[config.mk]
export PLATFORM = asap7
export DESIGN_NAME = booth_mac_accumulator_flat
export DESIGN_NICKNAME = d
export VERILOG_FILES = /design/src/rtl/booth_mac_accumulator_if.sv /design/src/rtl/booth_mac_accumulator.sv /design/src/flat_wrapper.sv
export SDC_FILE = /design/constraint.sdc
export NUM_CORES = 1
export LEC_CHECK = 0
export BUFFER_PORTS_ARGS = -buffer_cell BUFx2_ASAP7_75t_R
export CORE_ASPECT_RATIO = 0.75
export CORE_MARGIN = 1
export CORE_UTILIZATION = 62
export CORNER = TC
export CTS_BUF_LIST = BUFx4_ASAP7_75t_R BUFx8_ASAP7_75t_R
export DETAILED_ROUTE_END_ITERATION = 10
export MAX_ROUTING_LAYER = M5
export PLACE_DENSITY = 0.82
export SLEW_MARGIN = 5
export SYNTH_ARGS = -nofsm -noshare
export SYNTH_HDL_FRONTEND = slang
export SYNTH_HIERARCHICAL = 1
export SYNTH_MINIMUM_KEEP_SIZE = 0
export SYNTH_SLANG_ARGS = --single-unit
[constraint.sdc]
# times in ps, capacitances in fF
create_clock -name clk -period 1110 [get_ports clk]
set_input_delay 222 -clock clk [delete_from_list [all_inputs] [get_ports clk]]
set_output_delay 222 -clock clk [all_outputs]
set_load 1 [all_outputs]
[src/rtl/booth_mac_accumulator_if.sv]
// Operand/result handshake bundle for booth_mac_accumulator.
// The producer/consumer side uses the master modport; the MAC uses slave.
interface booth_mac_accumulator_if #(
  parameter int unsigned ACC_W = 16
);
  logic                    clear;
  logic                    in_valid;
  logic                    in_ready;
  logic signed [3:0]       multiplicand;
  logic signed [3:0]       multiplier;
  logic                    out_valid;
  logic                    out_ready;
  logic signed [ACC_W-1:0] acc_out;
  logic                    overflow;

  modport master (
    output clear, in_valid, multiplicand, multiplier, out_ready,
    input  in_ready, out_valid, acc_out, overflow
  );

  modport slave (
    input  clear, in_valid, multiplicand, multiplier, out_ready,
    output in_ready, out_valid, acc_out, overflow
  );
endinterface

[src/rtl/booth_mac_accumulator.sv]
// Booth multiplier feeding a LEN-term signed dot-product accumulator.
// Define BOOTH_MAC_SATURATION_EN to clamp on overflow instead of wrapping.

// Radix-2 Booth recoding of a 4x4 signed product.
module booth_multiplier (
  input  logic signed [3:0] i_multiplicand,
  input  logic signed [3:0] i_multiplier,
  output logic signed [7:0] o_product
);
  logic signed [7:0] w_a;
  logic [4:0]        w_b;

  always_comb begin
    w_a       = 8'(i_multiplicand);
    w_b       = {i_multiplier, 1'b0};
    o_product = '0;
    for (int i = 0; i < 4; i++) begin
      case (w_b[i +: 2])
        2'b01:   o_product = o_product + (w_a <<< i);
        2'b10:   o_product = o_product - (w_a <<< i);
        default: o_product = o_product;
      endcase
    end
  end
endmodule

module booth_mac_accumulator #(
  parameter int unsigned ACC_W = 16,
  parameter int unsigned LEN   = 4
) (
  input  logic                     clk,
  input  logic                     rst,
  booth_mac_accumulator_if.slave   bus
);
  localparam int unsigned CNT_W = $clog2(LEN + 1);

  typedef enum logic [1:0] {
    S_ACC   = 2'd0,
    S_FLUSH = 2'd1,
    S_DONE  = 2'd2
  } state_t;

  state_t                  r_state;
  state_t                  w_state_nxt;
  logic signed [7:0]       w_product;
  logic signed [7:0]       r_prod;
  logic                    r_prod_v;
  logic [CNT_W-1:0]        r_cnt;
  logic signed [ACC_W-1:0] r_acc;
  logic signed [ACC_W-1:0] w_ext;
  logic signed [ACC_W-1:0] w_sum;
  logic signed [ACC_W-1:0] w_acc_nxt;
  logic                    w_add_ovf;
  logic                    r_ovf;
  logic                    w_in_ready;
  logic                    w_out_valid;
  logic                    w_accept;
  logic                    w_out_hs;

  booth_multiplier u_mult (
    .i_multiplicand (bus.multiplicand),
    .i_multiplier   (bus.multiplier),
    .o_product      (w_product)
  );

  always_ff @(posedge clk or posedge rst) begin
    if (rst) r_state <= S_ACC;
    else     r_state <= w_state_nxt;
  end

  // Next-state and handshake decode; clear overrides every state.
  always_comb begin
    w_state_nxt = r_state;
    w_in_ready  = 1'b0;
    w_out_valid = 1'b0;
    case (r_state)
      S_ACC: begin
        w_in_ready = !bus.clear;
        if (w_in_ready && bus.in_valid && (r_cnt == CNT_W'(LEN - 1)))
          w_state_nxt = S_FLUSH;
      end
      S_FLUSH: w_state_nxt = S_DONE;
      S_DONE: begin
        w_out_valid = 1'b1;
        if (bus.out_ready) w_state_nxt = S_ACC;
      end
      default: w_state_nxt = S_ACC;
    endcase
    if (bus.clear) w_state_nxt = S_ACC;
  end

  assign w_accept = bus.in_valid && w_in_ready;
  assign w_out_hs = w_out_valid && bus.out_ready;

  // Signed add with overflow when both addends agree in sign but the sum does not.
  assign w_ext     = ACC_W'(r_prod);
  assign w_sum     = r_acc + w_ext;
  assign w_add_ovf = (r_acc[ACC_W-1] == w_ext[ACC_W-1]) &&
                     (w_sum[ACC_W-1] != r_acc[ACC_W-1]);

`ifdef BOOTH_MAC_SATURATION_EN
  always_comb begin
    w_acc_nxt = w_sum;
    if (w_add_ovf)
      w_acc_nxt = r_acc[ACC_W-1] ? {1'b1, {(ACC_W-1){1'b0}}}
                                 : {1'b0, {(ACC_W-1){1'b1}}};
  end
`else
  assign w_acc_nxt = w_sum;
`endif

  always_ff @(posedge clk or posedge rst) begin
    if (rst) begin
      r_prod   <= '0;
      r_prod_v <= 1'b0;
      r_cnt    <= '0;
      r_acc    <= '0;
      r_ovf    <= 1'b0;
    end else if (bus.clear) begin
      r_prod_v <= 1'b0;
      r_cnt    <= '0;
      r_acc    <= '0;
      r_ovf    <= 1'b0;
    end else begin
      r_prod_v <= w_accept;
      if (w_accept) begin
        r_prod <= w_product;
        r_cnt  <= r_cnt + CNT_W'(1);
      end
      if (r_prod_v) begin
        r_acc <= w_acc_nxt;
        if (w_add_ovf) r_ovf <= 1'b1;
      end
      if (w_out_hs) begin
        r_acc <= '0;
        r_cnt <= '0;
        r_ovf <= 1'b0;
      end
    end
  end

  assign bus.in_ready  = w_in_ready;
  assign bus.out_valid = w_out_valid;
  assign bus.acc_out   = r_acc;
  assign bus.overflow  = r_ovf;
endmodule

[src/flat_wrapper.sv]
// flat-port wrapper written by rule: the top's interface ports become plain ports
module booth_mac_accumulator_flat 
#(
  parameter int unsigned ACC_W = 16,
  parameter int unsigned LEN   = 4
)
  (clk, rst, bus_clear, bus_in_valid, bus_multiplicand, bus_multiplier, bus_out_ready, bus_in_ready, bus_out_valid, bus_acc_out, bus_overflow);
  booth_mac_accumulator_if #(.ACC_W(ACC_W)) bus_i ();
  input  logic clk;
  input  logic rst;
  input wire logic [$bits(bus_i.clear)-1:0] bus_clear;
  input wire logic [$bits(bus_i.in_valid)-1:0] bus_in_valid;
  input wire logic [$bits(bus_i.multiplicand)-1:0] bus_multiplicand;
  input wire logic [$bits(bus_i.multiplier)-1:0] bus_multiplier;
  input wire logic [$bits(bus_i.out_ready)-1:0] bus_out_ready;
  output wire logic [$bits(bus_i.in_ready)-1:0] bus_in_ready;
  output wire logic [$bits(bus_i.out_valid)-1:0] bus_out_valid;
  output wire logic [$bits(bus_i.acc_out)-1:0] bus_acc_out;
  output wire logic [$bits(bus_i.overflow)-1:0] bus_overflow;
  assign bus_i.clear = bus_clear;
  assign bus_i.in_valid = bus_in_valid;
  assign bus_i.multiplicand = bus_multiplicand;
  assign bus_i.multiplier = bus_multiplier;
  assign bus_i.out_ready = bus_out_ready;
  assign bus_in_ready = bus_i.in_ready;
  assign bus_out_valid = bus_i.out_valid;
  assign bus_acc_out = bus_i.acc_out;
  assign bus_overflow = bus_i.overflow;
  booth_mac_accumulator #(.ACC_W(ACC_W), .LEN(LEN)) u_core (.clk(clk), .rst(rst), .bus(bus_i));
endmodule
# Word level (Yosys, flattened, before mapping)
# Cells that the tools add are included.
# op_classes
reduce_logical,13
n_eq_ne,13
n_addsub,9
muxes,21
bitwise,1
# op_table
cell,n
$mux W16,3
$pmux W8 S2,3
$add A16 B8 Y16,1
$mux W3,3
$reduce_bool A3 Y1,3
$add A8 B5 Y8,1
$add A8 B6 Y8,1
$add A8 B7 Y8,1
$eq A2 B1 Y1 const B,4
$eq A2 B2 Y1 const B,4
$mux W8,1
$sub A8 B5 Y8,1
$sub A8 B6 Y8,1
$sub A8 B7 Y8,1
$mux W1,7
$mux W2,3
$pmux W2 S3,1
$reduce_and A2 Y1,3
$logic_and A1 B1 Y1,5
$sub A1 B4 Y5 const A,1
$add A3 B1 Y3 const B,1
$eq A3 B2 Y1 const B,1
$ne A3 B2 Y1 const B,1
$ne A3 B3 Y1 const B,1
5 further kinds,5
# totals
elab_cells,63
register_bits,31
out_inout_bits,19
input_bits,13

# Depth between registers and ports, before layout
# Gate-level depths: netlist of the first run.
# logic_depth
word_depth,8
mapped_depth,22
depth_no_buf,21

# Hierarchy
# The synthesis of the first run kept the hierarchy.
# by_module_without_submodules
module,instances,seq_area_each_um2,cells_each,area_each_um2
booth_mac_accumulator,1,11.751,260,34.380
booth_multiplier,1,0.000,122,13.180

# Least setup slack after synthesis of the first run
# No wires, ideal clock.
# synth_timing
path_type,input to register
start,in bus_multiplicand[0]
end,reg u_core.r_prod[7]
t_arrival_ps,859.6
n_path_buf,1
slack_ps,231.5
setup_ps,18.8
path_stages,21
required_ps,1091.2
cell_sequence,BUFx2 INVx1 AO21x1 XNOR2x2 FAx1 INVx1 OR3x1 OA211x2 FAx1 AND2x2 OA21x2 AOI211x1 AND2x2 FAx1 FAx1 FAx1 XNOR2x2 AND3x1 AO21x1 XNOR2x1 OA21x2
# synth_via
elab_chain_len,8
elab_cells_between_ends,11
cone_classes,add/sub: 7; mux: 4
# synth_lines
element,line_no,rtl
from (decl),flat_wrapper.sv:13,input wire logic [$bits(bus_i.multiplicand)-1:0] bus_multiplicand;
$sub A1 B4 Y5,booth_mac_accumulator.sv:20,2'b10: o_product = o_product - (w_a <<< i);
$mux W8,booth_mac_accumulator.sv:18,case (w_b[i +: 2])
$sub A8 B5 Y8 or $add A8 B5 Y8 (tied branches),"booth_mac_accumulator.sv:20, booth_mac_accumulator.sv:19",
$pmux W8 S2,booth_mac_accumulator.sv:18,
$sub A8 B6 Y8 or $add A8 B6 Y8 (tied branches),"booth_mac_accumulator.sv:20, booth_mac_accumulator.sv:19",
$pmux W8 S2,booth_mac_accumulator.sv:18,
$sub A8 B7 Y8 or $add A8 B7 Y8 (tied branches),"booth_mac_accumulator.sv:20, booth_mac_accumulator.sv:19",
$pmux W8 S2 (*),booth_mac_accumulator.sv:18,
via u_core.w_product[7],booth_mac_accumulator.sv:45,logic signed [7:0] w_product;
to (signal assigned),booth_mac_accumulator.sv:127,r_prod <= w_product;
to (decl),booth_mac_accumulator.sv:46,logic signed [7:0] r_prod;
# Mark *: on every way through the listed nets, which the timed path passes. The rest lies on a longest branch.
# A chain may end at the register's enable or synchronous reset.

# Final worst setup path of the first run
# layout_timing
start,in bus_multiplier[0]
end,reg u_core.r_prod[7]
# layout_via
elab_chain_len,7
elab_cells_between_ends,12
cone_classes,add/sub: 6; eq/ne: 2; mux: 4
# layout_lines
element,line_no,rtl
from (decl),flat_wrapper.sv:14,input wire logic [$bits(bus_i.multiplier)-1:0] bus_multiplier;
$mux W8,booth_mac_accumulator.sv:18,
$sub A8 B5 Y8 or $add A8 B5 Y8 (tied branches),"booth_mac_accumulator.sv:20, booth_mac_accumulator.sv:19",
$pmux W8 S2 (*),booth_mac_accumulator.sv:18,
$sub A8 B6 Y8 or $add A8 B6 Y8 (tied branches),"booth_mac_accumulator.sv:20, booth_mac_accumulator.sv:19",
$pmux W8 S2 (*),booth_mac_accumulator.sv:18,
$sub A8 B7 Y8 or $add A8 B7 Y8 (tied branches),"booth_mac_accumulator.sv:20, booth_mac_accumulator.sv:19",
$pmux W8 S2 (*),booth_mac_accumulator.sv:18,
via u_core.w_product[7],booth_mac_accumulator.sv:45,
# Marked as above.

==> flow_metrics.tcl, run 1 <==
set metrics [dict create \
    outcome "complete, no violations" \
    wl_per_cell_um 1.87 \
    worstMarginPinSlew_ps 198 \
    cp.required_ps 1146 \
    cpPeakStageDelay_ps 77 \
    io_buffer_count 31 \
    clock.fmax_ghz 1.12 \
    dp_slack_ps 158 \
    drive_above_1_share 0.357 \
    critPathKind "in2reg" \
    netlist.area_leader.share 0.247 \
    start_util 0.650 \
    cts-root-buf "BUFx4" \
    crit_fanout 16 \
    clock-skew-final_ps 4.14 \
    finalWirelength_um 901 \
    grt_use_total 0.125 \
    insertion_delay_ps 55 \
    netlist_area_um2 47.6 \
    cts_max_level 2 \
    synthFlopType "DFFASRHQNx1" \
    slew_headroom 0.380 \
    total_power_mw 0.170 \
    finalWorstSetupSlack_ps 214 \
    die_w_um 12.1 \
    drv_slew 0 \
    synth_area_leaders "DFFASRHQNx1 (25%), AND2x2 (6.1%), XNOR2x2 (6.1%), OA21x2 (4.9%), NAND2x1 (4.8%)" \
    period_needed_ps 896 \
    p_leak_nw 36.5 \
    antenna-diode-count 0 \
    min_path_type "reg2reg" \
    clock-sinks 31 \
    cts_tree "done" \
    crit_buf_inv 3 \
    cpLargestDelayFamily "adder cells" \
    rsz0062_at_grt "false" \
    drt-pass1-iter-count 4 \
    post-route-drc-count 0 \
    async_flop_share 1.00 \
    cts_buffers 5 \
    nets 449 \
    instances_no_fill 482 \
    finalHoldViolCount 0 \
    yosysWarnings 34 \
    overflow 0 \
    grt_pass1_vias 3198 \
    vias 3600 \
    crit_path_frequent_cell "FAx1" \
    initialDrtViolationCount 128 \
    ant_nets 0 \
    yosys.area.top_type "DFFASRHQNx1" \
    setup_viol 0 \
    dp_cells 474 \
    crit_path_end_kind "flip-flop" \
    timing.final.crit_share 0.807 \
    hold_buffers 0 \
    p_per_area_nw_per_um2 3310 \
    slowest_stage "FAx1" \
    die_area_um2 116 \
    pin_count 32 \
    fp.dieH_um 9.59 \
    synth-seq-area-share 0.247 \
    cts.repair.resized 0 \
    synthCells 382 \
    place.gp.congestion 0.623 \
    maxCapViolCount 0 \
    grt_max_degree 23 \
    mostFrequentLayoutCell "INVx1" \
    clockBufferDepth 2 \
    grt_pass1_wl_mm 1.47 \
    mostFrequentLayoutCells "INVx1 (37), AND2x2 (33), BUFx2 (31), DFFASRHQNx1 (31), TIEHIx1 (31)" \
    post-dp-hpwl_um 707 \
    clkTransAtPathRegs_ps 20 \
    core_area_um2 73.2 \
    cp_cell_sequence "BUFx2 > INVx1 > AO21x1 > XNOR2x2 > FAx1 > INVx1 > OR3x1 > OA211x2 > FAx1 > AND2x2 > OA21x2 > AOI211x1 > AND2x2 > FAx1 > FAx1 > FAx1 > XNOR2x2 > AND3x1 > AO21x1 > XNOR2x1 > OA21x2" \
    cp.arrival_ps 932 \
    postCtsSetupBuffers 0 \
    via_per_inst 7.47 \
    synth-seq-cells 31 \
    area_delta_synth_final_pct 7.85 \
    startpoint_type "primary input" \
    finalSetupTns_ps 0 \
    synth.avg_cell_area_um2 0.125 \
    yosysUniqueCellTypes 45 \
    irDropWorstVdd_uv 1300 \
    rows 27 \
]
[through the flow]
stage / instance area (um2) / hold slack (ps) / utilization
after floorplan: 48.9 / 68.8 / -
after global placement: 50.3 / 70.3 / 0.687
after detailed placement: 50.3 / 71.9 / 0.687
after CTS: 51.3 / 71.6 / 0.701
after global routing: 51.3 / 73.6 / 0.701
final: 51.3 / 72.3 / 0.701
[where the power goes]
| group | switching, mW | internal (mW) | total, mW |
|---|---|---|---|
| Clock | 0.0113 | 0.0157 | 0.0270 |
| Combinational | 0.0476 | 0.0525 | 0.100 |
| Sequential | 0.0116 | 0.0308 | 0.0424 |
[state kept, by name, summed over array words and instances (netlist names)]
signal / flops
u_core/r_prod: 8
u_core/r_state: 2
u_core/bus.overflow: 1
u_core/r_prod_v: 1
u_core/r_cnt: 3
u_core/bus.acc_out: 16
[cells in the mapped netlist, drive strengths merged, types with 9 or more instances]
library cell  count
BUF              24
OA211             9
FA                9
AND2             35
OAI21            15
DFFASRHQN        31
AND3             24
OA21             23
AO21             15
INV              41
NAND2            27
OR3              20
XNOR2            21
NOR2             19
AND4             13
[cell type report]
type,count,area [um2]
clock buffers,8,0.962
inverters,41,1.90
multi-input cells,285,31.4
fillers,417,21.9
well taps,54,1.57
repair buffers,32,2.35
tie cells,31,1.36
flip-flops and latches,31,11.8
[routing by layer]
metal  routed length [um]  track usage
M5                     18       0.0171
M2                    346        0.242
M7                      0            -
M4                    118       0.0269
M6                      0            -
M3                    418        0.183
[final timing paths]
kind / start / endpoint / slack, ps / depth (start not counted)
worst min-delay path: u_core/r_cnt[1]$_DFFE_PP0P_ / u_core/r_cnt[1]$_DFFE_PP0P_ / 72 / 2
max in group asynchronous: rst / u_core/r_prod[5]$_DFFE_PP0P_ / 836 / 3
worst min register to register: u_core/r_cnt[1]$_DFFE_PP0P_ / u_core/r_cnt[1]$_DFFE_PP0P_ / 72 / 2
min in group asynchronous: rst / u_core/bus.acc_out[11]$_DFFE_PP0P_ / 189 / 2
worst max register to register: u_core/r_prod[7]$_DFFE_PP0P_ / u_core/bus.acc_out[14]$_DFFE_PP0P_ / 705 / 7
worst max-delay path: bus_multiplier[0] / u_core/r_prod[7]$_DFFE_PP0P_ / 214 / 21
[cells by family (layout without fill, tap and decap cells)]
logic type | Yosys count | count (layout) | share of synthesized area
AO/OA/AOI/OAI | 90 | 90 | 0.219
buffers and inverters | 65 | 81 | 0.0917
other | 1 | 31 | 0.000920
XOR/XNOR | 28 | 28 | 0.0953
flip-flops | 31 | 31 | 0.247
AND/OR/NAND/NOR | 155 | 155 | 0.300
adder cells (fa/ha/maj) | 12 | 12 | 0.0469
[worst reg2reg max path: stages (launching register included)]
cell         delay (ps)
DFFASRHQNx1         135
INVx4                44
MAJx2                38
AO221x1              53
OR5x1                54
AO21x1               25
XNOR2x1              15
AND2x4               21
(Power assumes the default switching activity.)
==> inputs of run 2 (changes only) <==
Clock period 1110 ps to 920 ps, I/O delays scaled along.
==> run 2 against run 1 <==
Compared with the run above:
- global-route usage down 0.16 points
- clock power down 8.9%
- critical path type unchanged
- combinational power increased by 21%
- via count down 1.6%
- worst hold slack worse by 1.4 ps
- clock skew down 1.2 ps
==> flow_metrics.tcl, run 2 (synthesized netlist as in run 1, its figures left out) <==
set metrics [dict create \
    vias 3543 \
    pwr-share-seq 0.259 \
    mostFrequentLayoutCell "INVx1" \
    core_area_um2 73.2 \
    wl_per_cell_um 1.84 \
    post-route-drc-count 0 \
    switchingPower_mw 0.0844 \
    drive_above_1_share 0.357 \
    clock-skew-final_ps 2.89 \
    die_area_um2 116 \
    crit_fanout 12 \
    overflow 0 \
    p_int_mw 0.113 \
    initialDrtViolationCount 131 \
    fp.dieH_um 9.59 \
    final_cell_area_um2 51.1 \
    grt_pass1_vias 3184 \
    finalHoldViolCount 0 \
    rsz0062_at_grt "false" \
    p_clk_frac 0.125 \
    clockBufferDepth 2 \
    clkTransAtPathRegs_ps 20 \
    dp_cells 476 \
    grt_max_degree 32 \
    finalWirelength_um 888 \
    fill_cells 419 \
    post-dp-hpwl_um 689 \
    total_power_mw 0.197 \
    postCtsSetupBuffers 0 \
    period_needed_ps 836 \
    cp_cell_sequence "BUFx2 > INVx1 > AO21x1 > XNOR2x2 > FAx1 > FAx1 > NAND2x1 > OA211x2 > AOI21x1 > FAx1 > AND2x2 > OA21x2 > AOI211x1 > AND2x2 > FAx1 > FAx1 > FAx1 > XNOR2x2 > AND3x1 > AO21x1 > XNOR2x1 > OA21x2" \
    rows 27 \
    crit_path_frequent_cell "FAx1" \
    outcome "complete, no violations" \
    critPathKind "in2reg" \
    cts_buffers 5 \
    cts_tree "done" \
    grtUsagem2 0.253 \
    instances_no_fill 482 \
    hold_ws_ps 70.9 \
    clock-sinks 31 \
    drt-pass1-iter-count 4 \
    grt_pass1_wl_mm 1.46 \
    cts.repair.resized 0 \
    timing.final.crit_share 0.908 \
    startpoint_type "primary input" \
    maxCapViolCount 0 \
    cp.required_ps 955 \
    largest_reg_flops 16 \
    via_per_inst 7.35 \
    finalSetupTns_ps 0 \
    area_delta_synth_final_pct 7.48 \
    worstMarginPinSlew_ps 269 \
    insertion_delay_ps 53 \
    power_frac_comb 0.616 \
    place.gp.congestion 0.608 \
    antenna-diode-count 0 \
    p_leak_nw 36.2 \
    die_w_um 12.1 \
    drv_slew 0 \
    mostFrequentLayoutCells "INVx1 (37), AND2x2 (33), BUFx2 (31), DFFASRHQNx1 (31), TIEHIx1 (31)" \
    slowest_stage "FAx1" \
    start_util 0.650 \
    cp.arrival_ps 871 \
    pin_count 32 \
    cts-root-buf "BUFx4" \
    ant_nets 0 \
    clock.fmax_ghz 1.20 \
    grt-busiest-layer "M2" \
    switching_share 0.428 \
    min_path_type "reg2reg" \
    crit_path_end_kind "flip-flop" \
    cts_max_level 2 \
    nets 451 \
    slew_headroom 0.161 \
    m3_usage 0.174 \
    irDropWorstVdd_uv 1490 \
    grt_use_total 0.124 \
    cpPeakStageDelay_ps 78 \
    dpl_cell_area_um2 50.5 \
    io_buffer_count 31 \
    setup_viol 0 \
    gr-usage-m4 0.0221 \
    hold_buffers 0 \
    p_per_area_nw_per_um2 3860 \
]
[run 2: worst paths after layout]
| path | startpoint | cells past startpoint | endpoint | slack, ps |
|---|---|---|---|---|
| max | bus_multiplicand[0] | 22 | u_core/r_prod[7]$_DFFE_PP0P_ | 84 |
| min | u_core/bus.overflow$_DFFE_PP0P_ | 2 | u_core/bus.overflow$_DFFE_PP0P_ | 71 |
| max reg2reg | u_core/r_prod[7]$_DFFE_PP0P_ | 7 | u_core/bus.acc_out[14]$_DFFE_PP0P_ | 509 |
| min reg2reg | u_core/bus.overflow$_DFFE_PP0P_ | 2 | u_core/bus.overflow$_DFFE_PP0P_ | 71 |
| max in group asynchronous | rst | 2 | u_core/r_prod[2]$_DFFE_PP0P_ | 681 |
| min in group asynchronous | rst | 2 | u_core/r_cnt[1]$_DFFE_PP0P_ | 198 |
[run 2: power groups by stage]
stage / Clock [mW] / Sequential, mW / Combinational, mW
2_1_floorplan: 0 / 0.0449 / 0.118
3_3_place_gp: 0 / 0.0516 / 0.119
5_1_grt: 0.0258 / 0.0521 / 0.127
6_report: 0.0246 / 0.0512 / 0.121
4_1_cts: 0.0247 / 0.0512 / 0.121
3_5_place_dp: 0 / 0.0520 / 0.121
[run 2: final cells by class]
class / instances / area [um2] / share of cell area
Tap cell: 54 / 1.57 / 0.0308
Timing Repair Buffer: 34 / 2.52 / 0.0493
Clock buffer: 6 / 0.612 / 0.0120
Multi-Input combinational cell: 285 / 31.4 / 0.614
Inverter: 41 / 1.90 / 0.0371
Tie cell: 31 / 1.36 / 0.0265
Sequential cell: 31 / 11.8 / 0.230
[run 2: critical path: cells and delay by family]
kind,cells,cell delay (ps)
fa+ha+maj,6,261
compound gates,7,169
xor+xnor,3,97
buf+inv,2,59
simple gates,4,97
[run 2: per-stage QoR]
stage	worst slack, ps	utilization
3_3_place_gp	51.0	0.690
6_report	84.5	0.698
5_1_grt	58.5	0.698
3_5_place_dp	30.3	0.690
4_1_cts	87.8	0.698
2_1_floorplan	79.5	-
[run 2: per-layer routing]
layer / wire, um / vias up
M2: 369 / 1937
M4: 106 / 22
M7: 0 / -
M1: - / 1338
M5: 12 / 0
M3: 399 / 246
M6: 0 / 0
==> inputs of run 3 (changes only) <==
Settings changed: PLACE_DENSITY 0.82 to 0.84, REMOVE_ABC_BUFFERS set to 1.
==> run 3 against run 2 <==
Compared with the run above:
- register-to-register slack worse by 3 ps
- total power grew 4.6%
- combinational power barely moved
- maximum frequency about the same
- routed wire length grew 2.6%
- sequential power about the same
- flip-flop and latch count unchanged
- clock skew increased by 0.94 ps
- critical endpoint unchanged
- highest routed layer unchanged
==> flow_metrics.tcl, run 3 (synthesized netlist as in run 1, its figures left out) <==
set metrics [dict create \
    outcome "complete, no violations" \
    crit_path_end_kind "flip-flop" \
    switching_share 0.418 \
    dp_cells 478 \
    finalWorstSetupSlack_ps 85.0 \
    core_area_um2 73.2 \
    multi_input_area_um2 31.4 \
    reg2reg_depth 7 \
    ant_nets 0 \
    fp.dieH_um 9.59 \
    pwr-share-seq 0.248 \
    whs_path_depth 2 \
    via_per_inst 7.38 \
    finalHoldViolCount 0 \
    grt_use_total 0.126 \
    crit_fanout 12 \
    switchingPower_mw 0.0862 \
    worstMarginPinSlew_ps 203 \
    cts-root-buf "BUFx4" \
    mostFrequentLayoutCells "INVx1 (37), AND2x2 (33), BUFx2 (31), DFFASRHQNx1 (31), TIEHIx1 (31)" \
    rows 27 \
    cp.required_ps 958 \
    instances_no_fill 486 \
    die_w_um 12.1 \
    postCtsSetupBuffers 0 \
    start_util 0.650 \
    dp_slack_ps 31.7 \
    clock.fmax_ghz 1.20 \
    slowest_stage "FAx1" \
    p_leak_nw 36.9 \
    mostFrequentLayoutCell "INVx1" \
    post-dp-hpwl_um 697 \
    largest_reg_flops 16 \
    drv_slew 0 \
    grt_pass1_vias 3186 \
    clock-sinks 31 \
    post-route-util 0.705 \
    pin_count 32 \
    hold_buffers 0 \
    clock-skew-final_ps 3.83 \
    nets 453 \
    post-route-drc-count 0 \
    slew_headroom 0.365 \
    vias 3586 \
    cp.arrival_ps 873 \
    crit_path_frequent_cell "FAx1" \
    insertion_delay_ps 55 \
    overflow 0 \
    seq_area_um2 11.8 \
    clkTransAtPathRegs_ps 21 \
    irDropWorstVdd_uv 1940 \
    rrSetupSlack_ps 506 \
    period_needed_ps 835 \
    p_int_mw 0.120 \
    initialDrtViolationCount 117 \
    drive_above_1_share 0.363 \
    wl_per_cell_um 1.87 \
    antenna-diode-count 0 \
    hold_ws_ps 71.6 \
    cp_cell_sequence "BUFx2 > INVx1 > AO21x1 > XNOR2x2 > FAx1 > FAx1 > NAND2x1 > OA211x2 > AOI21x1 > FAx1 > AND2x2 > OA21x2 > AOI211x1 > AND2x2 > FAx1 > FAx1 > FAx1 > XNOR2x2 > AND3x1 > AO21x1 > XNOR2x1 > OA21x2" \
    cpPeakStageDelay_ps 82 \
    critPathKind "in2reg" \
    p_per_area_nw_per_um2 4000 \
    area_delta_synth_final_pct 8.58 \
    startpoint_type "primary input" \
    min_path_type "reg2reg" \
    power_frac_comb 0.592 \
    drt-pass1-iter-count 4 \
    die_area_um2 116 \
    place.gp.congestion 0.643 \
    cts_buffers 5 \
    finalSetupTns_ps 0 \
    cts.repair.resized 0 \
    fill_cells 383 \
    grt_pass1_wl_mm 1.47 \
    cts_tree "done" \
    grt_max_degree 32 \
    p_clk_frac 0.160 \
    clockBufferDepth 2 \
    io_buffer_count 31 \
    finalWirelength_um 911 \
    setup_viol 0 \
    maxCapViolCount 0 \
    cts_max_level 2 \
    timing.final.crit_share 0.908 \
    rsz0062_at_grt "false" \
]
run 3: cell types whose count changed in the layout (fill, tap and decap cells not counted), sizes merged:
cell  delta
BUF      +4
run 3: worst paths after layout:
kind / from / end
min in group asynchronous: rst / u_core/bus.acc_out[11]$_DFFE_PP0P_
setup / recovery: bus_multiplicand[0] / u_core/r_prod[7]$_DFFE_PP0P_
setup reg to reg: u_core/r_prod[7]$_DFFE_PP0P_ / u_core/bus.acc_out[14]$_DFFE_PP0P_
max in group asynchronous: rst / u_core/bus.acc_out[8]$_DFFE_PP0P_
hold / removal: u_core/bus.overflow$_DFFE_PP0P_ / u_core/bus.overflow$_DFFE_PP0P_
hold reg to reg: u_core/bus.overflow$_DFFE_PP0P_ / u_core/bus.overflow$_DFFE_PP0P_
run 3: area by class of cell:
cell class,instances,share of cell area
Clock buffer,8,0.0186
Multi-Input combinational cell,285,0.608
Timing Repair Buffer,36,0.0522
Tie cell,31,0.0263
Sequential cell,31,0.228
Inverter,41,0.0367
Tap cell,54,0.0305
run 3: stage by stage:
stage	area (um2)	total power, mW
2_1_floorplan	46.4	0.156
3_5_place_dp	50.7	0.173
4_1_cts	51.6	0.206
5_1_grt	51.6	0.213
3_3_place_gp	50.7	0.171
6_report	51.6	0.206
run 3: power groups by stage:
stage          logic (mW)  registers, mW  clock network, mW
2_1_floorplan       0.106         0.0497                  0
5_1_grt             0.127         0.0518             0.0344
3_5_place_dp        0.121         0.0518                  0
6_report            0.122         0.0513             0.0330
3_3_place_gp        0.119         0.0516                  0
4_1_cts             0.121         0.0510             0.0332
run 3: worst max-delay path, delay by kind of cell:
family                     cells  cell delay, ps
adders and majority gates      6             264
and+or+nand+nor                4              97
buffers and inverters          2              57
AOI/OAI and AO/OA              7             168
xor gates and xnor gates       3              98
run 3: layer usage:
layer,up-vias,routed length (um),global-route usage
M7,-,0,-
M6,0,0,-
M5,0,19,0.0145
M4,22,148,0.0276
M3,297,388,0.172
M2,1925,354,0.256
M1,1342,-,-
